[src/rtl/alu_share_arbiter_pkg.sv]
// rtl/alu_share_arbiter_pkg.sv - shared ALU op codes and datapath width
package alu_share_arbiter_pkg;

  localparam int DATA_W = 32;
  localparam int SEL_W  = 4;

  typedef enum logic [SEL_W-1:0] {
    ALU_AND = 4'b0000,
    ALU_OR  = 4'b0001,
    ALU_ADD = 4'b0010,
    ALU_SUB = 4'b0110,
    ALU_SLT = 4'b0111,
    ALU_NOR = 4'b1100
  } alu_op_e;

endpackage

[src/rtl/alu_share_arbiter_alu.sv]
// rtl/alu_share_arbiter_alu.sv - combinational 32-bit ALU with zero flag
module alu_share_arbiter_alu
  import alu_share_arbiter_pkg::*;
(
  input  logic [DATA_W-1:0] a,
  input  logic [DATA_W-1:0] b,
  input  logic [SEL_W-1:0]  sel,
  output logic [DATA_W-1:0] out,
  output logic              zf
);

  always_comb begin
    out = '0;
    case (sel)
      ALU_AND: out = a & b;
      ALU_OR:  out = a | b;
      ALU_ADD: out = a + b;
      ALU_SUB: out = a - b;
      ALU_SLT: out = DATA_W'(a < b);
      ALU_NOR: out = ~(a | b);
      default: out = '0;
    endcase
    zf = (out == '0);
  end

endmodule

[src/rtl/alu_share_arbiter_rr.sv]
// rtl/alu_share_arbiter_rr.sv - round-robin grant search starting just above ptr
module alu_share_arbiter_rr #(
  parameter int NREQ = 2,
  parameter int ID_W = 1
) (
  input  logic [NREQ-1:0] req,
  input  logic [ID_W-1:0] ptr,
  output logic [NREQ-1:0] gnt,
  output logic [ID_W-1:0] gnt_idx,
  output logic            gnt_valid
);

  logic [ID_W-1:0] idx;

  always_comb begin
    gnt       = '0;
    gnt_idx   = '0;
    gnt_valid = 1'b0;
    idx       = '0;
    for (int off = 1; off <= NREQ; off++) begin
      idx = ID_W'((int'(ptr) + off) % NREQ);
      if (!gnt_valid && req[idx]) begin
        gnt_valid = 1'b1;
        gnt_idx   = idx;
        gnt[idx]  = 1'b1;
      end
    end
  end

endmodule

[src/rtl/alu_share_arbiter.sv]
// rtl/alu_share_arbiter.sv - shares one ALU among NREQ requesters
// Round-robin pick into an operand stage, ALU result lands in the response stage.
module alu_share_arbiter
  import alu_share_arbiter_pkg::*;
#(
  parameter int NREQ = 2,
  parameter int ID_W = 1
) (
  input  logic                   clk,
  input  logic                   rst,
  input  logic [NREQ-1:0]        req_valid,
  output logic [NREQ-1:0]        req_ready,
  input  logic [NREQ*DATA_W-1:0] req_a,
  input  logic [NREQ*DATA_W-1:0] req_b,
  input  logic [NREQ*SEL_W-1:0]  req_sel,
  output logic                   resp_valid,
  input  logic                   resp_ready,
  output logic [ID_W-1:0]        resp_id,
  output logic [DATA_W-1:0]      resp_out,
  output logic                   resp_zf
);

  logic [ID_W-1:0]   ptr_q, ptr_d;
  logic              s1_v_q, s1_v_d;
  logic [DATA_W-1:0] s1_a_q, s1_a_d;
  logic [DATA_W-1:0] s1_b_q, s1_b_d;
  logic [SEL_W-1:0]  s1_sel_q, s1_sel_d;
  logic [ID_W-1:0]   s1_id_q, s1_id_d;
  logic              s2_v_q, s2_v_d;
  logic [DATA_W-1:0] resp_out_q, resp_out_d;
  logic              resp_zf_q, resp_zf_d;
  logic [ID_W-1:0]   resp_id_q, resp_id_d;

  logic [NREQ-1:0]   gnt;
  logic [ID_W-1:0]   gnt_idx;
  logic              gnt_valid;
  logic [DATA_W-1:0] alu_out;
  logic              alu_zf;
  logic              s2_load, s1_free, accept;

  alu_share_arbiter_rr #(.NREQ(NREQ), .ID_W(ID_W)) u_rr (
    .req       (req_valid),
    .ptr       (ptr_q),
    .gnt       (gnt),
    .gnt_idx   (gnt_idx),
    .gnt_valid (gnt_valid)
  );

  alu_share_arbiter_alu u_alu (
    .a   (s1_a_q),
    .b   (s1_b_q),
    .sel (s1_sel_q),
    .out (alu_out),
    .zf  (alu_zf)
  );

  always_comb begin
    // Operand stage frees up in the same cycle it hands its op forward.
    s2_load   = s1_v_q & (~s2_v_q | resp_ready);
    s1_free   = ~s1_v_q | s2_load;
    accept    = gnt_valid & s1_free & ~rst;
    req_ready = accept ? gnt : '0;

    ptr_d      = ptr_q;
    s1_v_d     = s1_v_q;
    s1_a_d     = s1_a_q;
    s1_b_d     = s1_b_q;
    s1_sel_d   = s1_sel_q;
    s1_id_d    = s1_id_q;
    s2_v_d     = s2_v_q;
    resp_out_d = resp_out_q;
    resp_zf_d  = resp_zf_q;
    resp_id_d  = resp_id_q;

    if (s2_load) begin
      s2_v_d     = 1'b1;
      resp_out_d = alu_out;
      resp_zf_d  = alu_zf;
      resp_id_d  = s1_id_q;
    end else if (resp_ready) begin
      s2_v_d = 1'b0;
    end

    if (accept) begin
      s1_v_d   = 1'b1;
      s1_a_d   = req_a[DATA_W*gnt_idx +: DATA_W];
      s1_b_d   = req_b[DATA_W*gnt_idx +: DATA_W];
      s1_sel_d = req_sel[SEL_W*gnt_idx +: SEL_W];
      s1_id_d  = gnt_idx;
      ptr_d    = gnt_idx;
    end else if (s2_load) begin
      s1_v_d = 1'b0;
    end
  end

  always_ff @(posedge clk) begin
    if (rst) begin
      ptr_q      <= ID_W'(NREQ - 1);
      s1_v_q     <= 1'b0;
      s1_a_q     <= '0;
      s1_b_q     <= '0;
      s1_sel_q   <= '0;
      s1_id_q    <= '0;
      s2_v_q     <= 1'b0;
      resp_out_q <= '0;
      resp_zf_q  <= 1'b0;
      resp_id_q  <= '0;
    end else begin
      ptr_q      <= ptr_d;
      s1_v_q     <= s1_v_d;
      s1_a_q     <= s1_a_d;
      s1_b_q     <= s1_b_d;
      s1_sel_q   <= s1_sel_d;
      s1_id_q    <= s1_id_d;
      s2_v_q     <= s2_v_d;
      resp_out_q <= resp_out_d;
      resp_zf_q  <= resp_zf_d;
      resp_id_q  <= resp_id_d;
    end
  end

  assign resp_valid = s2_v_q;
  assign resp_out   = resp_out_q;
  assign resp_zf    = resp_zf_q;
  assign resp_id    = resp_id_q;

endmodule
[config.mk]
export PLATFORM = ihp-sg13g2
export DESIGN_NAME = alu_share_arbiter
export DESIGN_NICKNAME = d
export VERILOG_FILES = /design/src/rtl/alu_share_arbiter_pkg.sv /design/src/rtl/alu_share_arbiter_alu.sv /design/src/rtl/alu_share_arbiter_rr.sv /design/src/rtl/alu_share_arbiter.sv
export SDC_FILE = /design/constraint.sdc
export NUM_CORES = 1
export LEC_CHECK = 0
export CAP_MARGIN = 30
export CORE_MARGIN = 20
export CORE_UTILIZATION = 45
export CTS_CLUSTER_DIAMETER = 150
export CTS_CLUSTER_SIZE = 5
export DETAILED_ROUTE_END_ITERATION = 7
export DONT_BUFFER_PORTS = 1
export PLACE_DENSITY_LB_ADDON = 0.1
export SLEW_MARGIN = 30
export SYNTH_ARGS = -nofsm -noshare
export SYNTH_HDL_FRONTEND = slang
export SYNTH_HIERARCHICAL = 1
export SYNTH_SLANG_ARGS = --single-unit
[constraint.sdc]
create_clock -name clk -period 3.35 [get_ports clk]
set_input_delay 0.335 -clock clk [delete_from_list [all_inputs] [get_ports clk]]
set_output_delay 0.335 -clock clk [all_outputs]
set_load 0.01 [all_outputs]
# == After elaboration in Yosys (flattened, before gate mapping) ==
# Index checks and enable logic that the tools add are counted.
# op_classes
add_sub_neg,4
n_lt_le_gt_ge,5
n_eq_ne,5
shift,3
mux,20
bitwise_logic,12
reduce_logical,8
# ops
operator,n
$pmux 32 s6,1
$shiftx 64x7->32,2
$add 32x32->32,1
$and 32x32->32,1
$logic_not 32->1,1
$lt 32x32->1,1
$not 32->32,1
$or 32x32->32,1
$sub 32x32->32,1
$mux 1,14
$eq 4x3->1 const B,2
$shiftx 8x4->4,1
$mux 2,3
$eq 4x1->1 const B,1
$eq 4x2->1 const B,1
$eq 4x4->1 const B,1
$logic_not 4->1,1
$lt 1x2->1 const B,2
$reduce_bool 2->1,2
$and 1x1->1,3
$logic_and 1x1->1,3
$not 1->1,3
$add 1x1->1 const B,2
$demux 1 s1,2
4 further kinds,6
# word_totals
reg_bits,106
out_inout_bits,37
word_cells,67

# == Logic depth before layout (Yosys ltp) ==
# Gate-level depths: netlist of run 1.
# depth
word_depth,10
ltp_mapped,20
depth_no_buf,16

# == Hierarchy ==
# The synthesis of run 1 kept the hierarchy.
# by_module_without_submodules
module,instances,cells_each,area_per_inst_um2
alu_share_arbiter,1,472,9841.3
alu_share_arbiter_alu,1,966,9311.9
alu_share_arbiter_rr,1,6,49.0

# == Worst setup path before layout of run 1 ==
# No wires, ideal clock.
# synth_path
path_kind,reg2reg
startpoint,register s1_b_q[3]
endpoint,register resp_zf_q (netlist: resp_zf)
arrival_time_ns,2.440
required_ns,3.224
setup_slack_ns,0.783
path_stages_with_launch,18
period_less_slack_ns,2.567
cell_sequence,dfrbpq_1 buf_16 inv_8 a221oi_1 a22oi_1 a221oi_1 or3_1 nand3_1 mux2_1 or4_1 or4_1 nor4_2 nand3_1 nor4_2 nand4_1 nor4_2 nand3_1 a21oi_1
# synth_between
elab_cells_between_ends,8
cone_classes,add/sub: 2; order compare: 1; mux: 1; bitwise: 3; reduce/logical: 1
# synth_lines
item,line_no,text
"start, declared",alu_share_arbiter.sv:26,"logic [DATA_W-1:0] s1_b_q, s1_b_d;"
"start signal, assigned",alu_share_arbiter.sv:101,s1_b_q <= '0;
"start signal, assigned",alu_share_arbiter.sv:112,s1_b_q <= s1_b_d;
$sub 32x32->32 / $add 32x32->32 (equally long branches),"alu_share_arbiter_alu.sv:18, alu_share_arbiter_alu.sv:17",
$pmux 32 s6 *,alu_share_arbiter_alu.sv:14,case (sel)
net alu_out[21],alu_share_arbiter.sv:37,logic [DATA_W-1:0] alu_out;
$logic_not 32->1 *,alu_share_arbiter_alu.sv:23,zf = (out == '0);
net alu_zf,alu_share_arbiter.sv:38,logic alu_zf;
"end signal, assigned",alu_share_arbiter.sv:117,resp_zf_q <= resp_zf_d;
"end, declared",alu_share_arbiter.sv:31,"logic resp_zf_q, resp_zf_d;"
# The timed path passes the listed nets; every way through them passes the cells marked *.
# A chain may end at the register's enable or synchronous reset.

# == Worst setup path in the final report of run 1 ==
# layout_path
startpoint,register s1_b_q[7]
endpoint,register resp_zf_q (netlist: resp_zf)
# The elaborated chain is that of the path after synthesis.

==> results.py, run 1 <==
metrics = {
    "timing": {
        "drv_fanout": 1,
        "worst_clock_skew_ns": 0.00317,
        "worstMarginPinSlew_ns": 0.749,
        "setup_viol": 0,
        "fmax_mhz": 325,
        "finalSetupTns_ns": 0,
        "hold_viol": 0,
        "slew_headroom_pct": 70.1,
        "rsz0062_at_grt": "false",
        "period_share_pct": 91.8,
        "drv_slew": 0,
        "min_period_ns": 3.08,
        "setup_slack_ns": 0.274,
        "whs_ns": 0.142,
    },
    "floorplan": {
        "rows": 53,
        "dieArea_um2": 60800,
        "io_pins": 178,
        "die_h_um": 247,
        "initial_core_util_pct": 46.4,
        "n_tap_cell": 0,
        "die_w_um": 247,
        "core-area_um2": 41400,
    },
    "synthesis": {
        "synthMuxAreaShare_pct": 14.0,
        "yosys.area.top_type_share_pct": 27.0,
        "yosys_warnings": 5,
        "syn_area_um2": 19200,
        "synth_comb_area_leader": "simple AND/OR/NAND/NOR gates",
        "synth_ff_type": "dfrbpq_1",
        "ys_seq_elements": 106,
        "synth_area_leaders": "dfrbpq_1, mux2_1, o21ai_1, a21oi_1, nor2b_1",
        "synthSimpleGateAreaFrac_pct": 25.4,
        "synth_compound_area_share_pct": 21.0,
        "postSynthCellCount": 1444,
        "synth_xor_area_share_pct": 3.25,
        "post-synth-top-area-cell": "dfrbpq_1",
        "yosysSeqAreaShare_pct": 27.0,
        "synth_cell_types": 37,
        "avgSynthCellArea_um2": 13.3,
    },
    "global_routing": {
        "grt_use_total_pct": 10.3,
        "grt_pass1_vias": 10700,
        "grt-ovfl-total": 0,
        "grt_max_degree": 108,
        "grt_pass1_wl_um": 72800,
        "antenna_found_initial": 0,
    },
    "clocking": {
        "insertion_delay_ns": 0.30,
        "cts-resized-gates": 0,
        "clk_pin_slew_ns": 0.03,
        "cts_tree": "built",
        "htreeDepth": 4,
        "cts-root-buf": "buf_8",
        "cts_setup_buffers": 0,
        "clkSinkCount": 106,
        "cts_buffer_depth": 2,
        "cts_made_buffers": 17,
        "cts_hold_buf": 0,
    },
    "pwr": {
        "seqPwrFrac_pct": 44.8,
        "swShare_pct": 29.3,
        "p_leak_nw": 1380,
        "irDropWorstVdd_v": 0.00557,
        "p_total_mw": 4.42,
        "p_comb_share_pct": 30.0,
        "p_int_mw": 3.13,
        "p_switching_mw": 1.30,
        "clockPowerShare_pct": 25.2,
        "power_density_nw_per_um2": 218,
    },
    "status": {
        "violations": "max-fanout violations",
        "status": "finished, violations left",
    },
    "flow_run": {
        "drv_cap": 0,
    },
    "worst_setup_path": {
        "cpMaxStageDelayCell": "dfrbpq_1",
        "timing.critical_path.cells": "xor2_1 > or4_1 > a221oi_1 > nor3_1 > nor3_2 > a221oi_1 > o21ai_1 > a21o_1 > nand3_1 > nor4_1 > nand3_1 > nor4_2 > nand4_1 > nor4_2 > nand3_1 > a21oi_1",
        "r2r_cells": 16,
        "path_common_cell": "nand3_1",
        "crit_path_end_kind": "register",
        "crit_required_ns": 3.53,
        "worstPathMaxFanout": 8,
        "slowest_delay_ns": 0.27,
        "crit_path_start_kind": "register",
        "crit_type": "register to register",
        "worst-endpoint-arrival_ns": 3.25,
    },
    "layout": {
        "fin_nets": 1697,
        "post-route-util_pct": 49.1,
        "antenna_cells": 0,
        "synthToLayoutAreaGrowth_pct": 5.74,
        "stdcell_count": 1560,
        "mostFrequentLayoutCells": "o21ai_1, mux2_1, a21oi_1, buf_1",
        "fin_area_um2": 20300,
        "final_common_cell": "o21ai_1",
        "drive_gt1_share_pct": 2.63,
    },
    "drt": {
        "first_pass_iters": 4,
        "drc": 0,
        "drt_iter0_drc": 679,
        "routedWlPerCell_um": 30.8,
        "drt_wl_total_um": 48100,
        "viasPerCell": 6.73,
        "vias": 10500,
        "ant_nets": 0,
    },
    "placed_design": {
        "placed_area_um2": 19500,
        "numPortBuffers": 0,
        "pre_cts_ws_ns": 0.339,
        "gp_congestion": 0.552,
        "dp_hpwl_um": 39400,
        "dp.cells": 1537,
    },
    "min_path": {
        "whs_path_depth": 1,
        "min_path_type": "input pin to register",
    },
}
cell families after synthesis:
logic type | Yosys count
compound gates | 398
buf+inv | 204
simple gates | 544
other cells | 1
xor+xnor | 43
mux | 148
flops | 106
path summary, 6_finish.rpt:
path,from,to,slack [ns]
worst max-delay path,s1_b_q[7],resp_zf,0.27
worst min-delay path,rst,resp_out[5],0.14
worst max register to register,s1_b_q[7],resp_zf,0.27
worst min register to register,resp_id,resp_id,0.34
cells in the mapped netlist, types with 12 or more instances:
cell,n
a21o_1,32
a21oi_1,118
a221oi_1,42
a22oi_1,38
and2_1,26
buf_1,92
buf_2,27
dfrbpq_1,106
inv_1,59
mux2_1,148
nand2_1,99
nand2b_1,40
nand3_1,76
nor2_1,94
nor2b_1,92
nor3_1,27
nor4_1,16
o21ai_1,168
or2_1,16
or4_1,12
xnor2_1,28
xor2_1,15
layer usage:
metal | up-vias | part of all wire (%) | GRT usage, % | wire length, um
Metal5 | - | 0.30 | 0.0791 | 146
Metal4 | 8 | 3.4 | 0.00713 | 1640
Metal3 | 316 | 52 | 19.6 | 25200
Metal2 | 4895 | 44 | 21.6 | 21200
Metal1 | 5279 | - | - | -
flip-flops by register name, indices dropped and copies added, names as in the netlist:
name,flops
resp_valid,1
s1_sel_q,4
resp_zf,1
s1_a_q,32
s1_v_q,1
s1_id_q,1
ptr_q,1
s1_b_q,32
resp_id,1
resp_out,32
worst max-delay path: cells and delay by family, from the launching register on:
family	cells	cell delay, ns
DFF	1	0.27
AOI/OAI and AO/OA	5	0.81
xor gates and xnor gates	1	0.20
and+or+nand+nor	10	1.66
power by group through the flow:
stage                     clock [mW]  sequential, mW  combinational [mW]
after floorplan                    0            1.92                1.10
after global placement             0            2.00                1.30
after detailed placement           0            2.00                1.30
after CTS                       1.14            1.98                1.31
after global routing            1.18            2.00                1.46
final                           1.11            1.98                1.33
cell type report:
type	instances	area, um^2
Clock inverter	6	32.7
Timing Repair Buffer	130	980
Multi-Input combinational cell	1133	12200
Sequential cell	106	5190
Clock buffer	17	749
Inverter	62	368
Fill cell	2587	21000
Tie cell	106	769
Power figures use the tool's default switching activity.
==> run 2, diff against run 1 <==
--- a/config.mk
+++ b/config.mk
@@ -5,6 +5,7 @@
 export SDC_FILE = /design/constraint.sdc
 export NUM_CORES = 1
 export LEC_CHECK = 0
+export ABC_AREA = 1
 export CAP_MARGIN = 30
 export CORE_MARGIN = 20
 export CORE_UTILIZATION = 45
==> run 2 against run 1 <==
Net effect:
- the flow finishes with violations (max-fanout violations, negative setup slack)
- register-to-register slack lost 0.36 ns
- combinational power shrank 33%
- fmax down 10%
- flip-flop and latch count unchanged
- critical endpoint unchanged
- non-clock buffer count grew 48
- clock power barely moved
- utilization grew 2.2 points
- critical path type unchanged
- largest power group unchanged
==> results.py, run 2 <==
metrics = {
    "floorplan": {
        "die_h_um": 237,
        "initial_core_util_pct": 46.1,
        "core-area_um2": 37900,
        "die_w_um": 237,
        "dieArea_um2": 56200,
        "n_tap_cell": 0,
        "rows": 51,
        "io_pins": 178,
    },
    "timing": {
        "setup_slack_ns": -0.0849,
        "hold_viol": 0,
        "worstMarginPinSlew_ns": 0.317,
        "min_period_ns": 3.43,
        "finalSetupTns_ns": -0.135,
        "rsz0062_at_grt": "true",
        "fmax_mhz": 291,
        "slew_headroom_pct": 87.3,
        "drv_slew": 0,
        "setup_viol": 2,
        "worst_clock_skew_ns": 0.0136,
        "period_share_pct": 103,
        "whs_ns": 0.0989,
        "drv_fanout": 1,
    },
    "clocking": {
        "cts_made_buffers": 17,
        "cts_tree": "built",
        "clk_pin_slew_ns": 0.03,
        "cts-root-buf": "buf_8",
        "insertion_delay_ns": 0.31,
        "clkSinkCount": 106,
        "cts_buffer_depth": 2,
        "htreeDepth": 4,
    },
    "drt": {
        "drt_iter0_drc": 352,
        "viasPerCell": 5.39,
        "vias": 8762,
        "drt_wl_total_um": 36900,
        "first_pass_iters": 4,
        "routedWlPerCell_um": 22.7,
        "drc": 0,
        "ant_nets": 0,
    },
    "global_routing": {
        "grt_max_degree": 41,
        "grt-ovfl-total": 0,
        "grt_use_total_pct": 8.69,
        "antenna_found_initial": 0,
        "grt_pass1_wl_um": 56400,
        "grt_pass1_vias": 8975,
    },
    "worst_setup_path": {
        "rrSetupSlack_ns": -0.08,
        "path_common_cell": "nand2_2",
        "r2r_cells": 56,
        "worstPathMaxFanout": 4,
        "worst-endpoint-arrival_ns": 3.62,
        "regToRegStartpoint": "s1_b_q[1]",
        "crit_path_end_kind": "register",
        "crit_path_start_kind": "register",
        "crit_type": "register to register",
        "rr_endpoint": "resp_zf",
        "cpMaxStageDelayCell": "dfrbpq_2",
        "slowest_delay_ns": 0.20,
        "crit_required_ns": 3.53,
    },
    "synthesis": {
        "synth_cell_types": 37,
        "yosysSeqAreaShare_pct": 29.7,
        "synth_ff_type": "dfrbpq_1",
        "postSynthCellCount": 1378,
        "yosys.area.top_type_share_pct": 29.7,
        "post-synth-top-area-cell": "dfrbpq_1",
        "ys_seq_elements": 106,
        "yosys_warnings": 5,
        "synth_area_leaders": "dfrbpq_1, nor2_2, nand2_1, nand2_2, mux2_1",
        "synth_commonest_cells": "nand2_1, inv_1, nor2_1",
        "synth_most_common_cell": "nand2_1",
        "syn_area_um2": 17500,
        "avgSynthCellArea_um2": 12.7,
    },
    "layout": {
        "antenna_cells": 0,
        "final-seq-area_um2": 5200,
        "post-route-util_pct": 51.3,
        "fill_cells": 2352,
        "final_common_cell": "nand2_1",
        "mostFrequentLayoutCells": "nand2_1, buf_1, inv_1, nor2_2, nor2_1",
        "synthToLayoutAreaGrowth_pct": 11.2,
        "drive_gt1_share_pct": 22.6,
        "fin_area_um2": 19500,
        "fin_nets": 1762,
        "multi_input_area_um2": 10400,
    },
    "placed_design": {
        "numPortBuffers": 0,
        "gp_congestion": 0.560,
        "dp_hpwl_um": 30000,
        "placed_area_um2": 18200,
    },
    "pwr": {
        "p_total_mw": 3.92,
        "power_density_nw_per_um2": 201,
        "irDropWorstVdd_v": 0.00570,
        "p_leak_nw": 1230,
    },
    "status": {
        "status": "finished, violations left",
        "violations": "max-fanout violations, negative setup slack",
    },
    "min_path": {
        "hold_path_end": "s1_id_q",
        "min_path_type": "input pin to register",
        "whs_path_depth": 1,
        "hold_path.startpoint": "rst",
    },
    "flow_run": {
        "drv_cap": 0,
    },
}
## run 2: cell count changes after synthesis, sizes merged, moves of 26 or more
cell    previous run  this run
a21oi            118        56
nor2b             92        22
mux2             148        68
o21ai            168        51
a21o              32         6
buf              142        59
nor2              94       307
nand2             99       321
inv               62       177
a221oi            42        15
## run 2: worst max-delay path: cells and delay by family, from the launching register on
family / cells / cell delay [ns]
AOI/OAI and AO/OA: 1 / 0.15
buffers and inverters: 3 / 0.21
DFF: 1 / 0.20
and+or+nand+nor: 52 / 2.70
## run 2: through the flow
stage,setup WS (ns),cells
after floorplan,0.267,1483
after global placement,-0.105,1563
after detailed placement,-0.168,1563
after CTS,0.00917,1601
after global routing,-0.348,1625
final,-0.0849,1625
## run 2: how the worst max path moves through the flow
| stage | startpoint | to | slack, ns | cells after the start |
|---|---|---|---|---|
| after floorplan | s1_a_q[1] | resp_zf | 0.27 | 54 |
| after global placement | s1_b_q[1] | resp_zf | -0.10 | 56 |
| after detailed placement | s1_b_q[1] | resp_zf | -0.17 | 56 |
| final | s1_b_q[1] | resp_zf | -0.08 | 56 |
| after global routing | s1_b_q[1] | resp_zf | -0.35 | 56 |
| after CTS | s1_b_q[1] | resp_zf | 0.009 | 55 |
## run 2: what timing repair did
action	4_1_cts	5_1_grt
pin swaps	5	23
gates resized for setup	8	29
setup buffers	15	24
hold buffers	0	0
endpoints found under the setup margin	6	9
## run 2: power by group
part           internal, mW  switching (mW)
clock                 0.722           0.389
sequential             1.84          0.0746
combinational         0.356           0.536
total                  2.92            1.00
## run 2: cells by family after synthesis
logic type             after synthesis  synth area share [%]
AO/OA/AOI/OAI                      144                  8.67
XOR/XNOR                            17                  1.41
buffers and inverters              236                  11.8
flip-flops                         106                  29.7
multiplexers                        68                  7.06
AND/OR/NAND/NOR                    806                  41.3
other                                1                0.0415
## run 2: cell type report
type                    instances  share of cell area [%]
repair buffers                178                    6.77
clock buffers                  17                    3.85
tie cells                     106                    3.95
flip-flops and latches        106                    26.7
inverters                     177                    5.27
clock inverters                 6                   0.168
multi-input cells            1035                    53.3
## run 2: per-layer routing
| layer | wire [um] | track usage [%] | vias to the layer above |
|---|---|---|---|
| Metal2 | 17200 | 18.3 | 3815 |
| Metal5 | 0 | 0 | - |
| Metal4 | 904 | 0.141 | 0 |
| Metal3 | 18800 | 16.5 | 151 |
| Metal1 | - | - | 4796 |
==> run 3, diff against run 2 <==
--- a/config.mk
+++ b/config.mk
@@ -6,7 +6,8 @@
 export NUM_CORES = 1
 export LEC_CHECK = 0
 export ABC_AREA = 1
-export CAP_MARGIN = 30
+export CELL_PAD_IN_SITES_DETAIL_PLACEMENT = 0
+export CELL_PAD_IN_SITES_GLOBAL_PLACEMENT = 1
 export CORE_MARGIN = 20
 export CORE_UTILIZATION = 45
 export CTS_CLUSTER_DIAMETER = 150
==> run 3 against run 2 <==
Net effect:
- the flow still finishes with violations (max-fanout violations, negative setup slack)
- clock skew is 0.0085 ns higher
- flip-flop and latch count unchanged
- global-route usage rose by 0.28 points
- non-clock buffer count grew 54
- clock-buffer cell count unchanged
- design area up 2.3%
- largest power group unchanged
- sequential power hardly changed
==> results.py, run 3 (same netlist as run 2, synthesis figures left out) <==
metrics = {
    "floorplan": {
        "io_pins": 178,
        "initial_core_util_pct": 46.1,
        "dieArea_um2": 56200,
        "core-area_um2": 37900,
        "n_tap_cell": 0,
        "rows": 51,
        "die_h_um": 237,
        "die_w_um": 237,
    },
    "worst_setup_path": {
        "cpMaxStageDelayCell": "dfrbpq_2",
        "startpoint": "s1_b_q[0]",
        "worstPathMaxFanout": 3,
        "slowest_delay_ns": 0.21,
        "endpoint": "resp_out[0]",
        "crit_required_ns": 3.55,
        "crit_type": "register to register",
        "rr_endpoint": "resp_out[0]",
        "crit_path_end_kind": "register",
        "path_common_cell": "buf_1",
        "regToRegStartpoint": "s1_b_q[0]",
        "worst-endpoint-arrival_ns": 3.69,
        "rrSetupSlack_ns": -0.14,
        "crit_path_start_kind": "register",
        "r2r_cells": 46,
    },
    "global_routing": {
        "grt_pass1_vias": 9138,
        "grt_max_degree": 41,
        "grt_pass1_wl_um": 58500,
        "antenna_found_initial": 0,
        "grt-ovfl-total": 0,
        "grt_use_total_pct": 8.97,
    },
    "pwr": {
        "power_density_nw_per_um2": 199,
        "p_int_mw": 2.94,
        "p_leak_nw": 1200,
        "seqPwrFrac_pct": 48.3,
        "swShare_pct": 25.9,
        "p_comb_share_pct": 23.2,
        "irDropWorstVdd_v": 0.00511,
        "p_switching_mw": 1.03,
        "clockPowerShare_pct": 28.5,
    },
    "timing": {
        "fmax_mhz": 286,
        "finalSetupTns_ns": -0.319,
        "period_share_pct": 104,
        "setup_slack_ns": -0.144,
        "hold_viol": 0,
        "setup_viol": 3,
        "rsz0062_at_grt": "true",
        "drv_fanout": 1,
        "drv_slew": 0,
        "min_period_ns": 3.49,
        "worstMarginPinSlew_ns": 0.272,
        "worst_clock_skew_ns": 0.0221,
        "slew_headroom_pct": 89.1,
    },
    "drt": {
        "ant_nets": 0,
        "drc": 0,
        "routedWlPerCell_um": 23.0,
        "drt_iter0_drc": 361,
        "viasPerCell": 5.43,
        "vias": 9112,
        "drt_wl_total_um": 38600,
        "first_pass_iters": 4,
    },
    "layout": {
        "post-route-util_pct": 52.5,
        "antenna_cells": 0,
        "mostFrequentLayoutCells": "buf_1, nand2_1, inv_1, nor2_1, nor2_2",
        "multi_input_area_um2": 10300,
        "drive_gt1_share_pct": 22.2,
        "fin_nets": 1816,
        "stdcell_count": 1679,
        "synthToLayoutAreaGrowth_pct": 13.8,
        "final_common_cell": "buf_1",
        "final-seq-area_um2": 5200,
        "fill_cells": 2353,
    },
    "placed_design": {
        "dp_hpwl_um": 30600,
        "dp.cells": 1573,
        "gp_congestion": 0.550,
        "numPortBuffers": 0,
        "pre_cts_ws_ns": -0.228,
    },
    "clocking": {
        "cts_hold_buf": 0,
        "clk_pin_slew_ns": 0.03,
        "cts_tree": "built",
        "cts_buffer_depth": 2,
        "htreeDepth": 4,
        "cts_made_buffers": 17,
        "insertion_delay_ns": 0.31,
        "cts-root-buf": "buf_8",
        "clkSinkCount": 106,
    },
    "status": {
        "status": "finished, violations left",
        "violations": "max-fanout violations, negative setup slack",
    },
    "flow_run": {
        "drv_cap": 0,
    },
    "min_path": {
        "min_path_type": "input pin to register",
    },
}
[run 3: worst min-delay path by stage]
stage                        from       to  depth (start not counted)
after CTS                     rst  resp_zf                          1
after global placement    s1_id_q  s1_id_q                          2
final                         rst  resp_zf                          1
after detailed placement  s1_id_q  s1_id_q                          2
after global routing          rst  resp_zf                          1
after floorplan           s1_id_q  s1_id_q                          2
[run 3: per-stage QoR]
step / hold slack, ns / power, mW / area [um^2]
after floorplan: 0.278 / 2.60 / 18200
after global placement: 0.328 / 2.77 / 18300
after detailed placement: 0.325 / 2.78 / 18300
after CTS: 0.103 / 3.95 / 19300
after global routing: 0.0804 / 4.17 / 19900
final: 0.0869 / 3.97 / 19900
[run 3: repair_timing]
item | in CTS | in global routing
gates cloned | 0 | 0
resized for setup | 13 | 29
setup endpoints to repair | 6 | 9
setup buffers | 24 | 66
pin swaps | 6 | 37
[run 3: area by class of cell]
class | count | share of cell area [%]
clock inverter | 6 | 0.164
sequential | 106 | 26.1
tie | 106 | 3.86
multi-input combinational | 1035 | 52.0
timing repair buffer | 232 | 8.99
inverter | 177 | 5.14
clock buffer | 17 | 3.76
[run 3: metal layers]
metal	share of wire, %	track usage (%)	wire (um)
Metal2	49	20.6	19000
Metal3	47	15.6	18200
Metal4	3.5	0.141	1340
Metal5	0.088	0	34
[run 3: worst max-delay path: cells and delay by family, from the launching register on]
family                 cells  cell delay (ns)
AOI/OAI and AO/OA          3             0.32
DFF                        1             0.21
buffers and inverters     39             2.66
and+or+nand+nor            4             0.17
[run 3: power by group through the flow]
stage	sequential (mW)	combinational (mW)	clock, mW
after CTS	1.92	0.874	1.16
after global routing	1.93	1.03	1.21
after floorplan	1.90	0.696	0
final	1.91	0.920	1.13
after global placement	1.93	0.840	0
after detailed placement	1.93	0.842	0
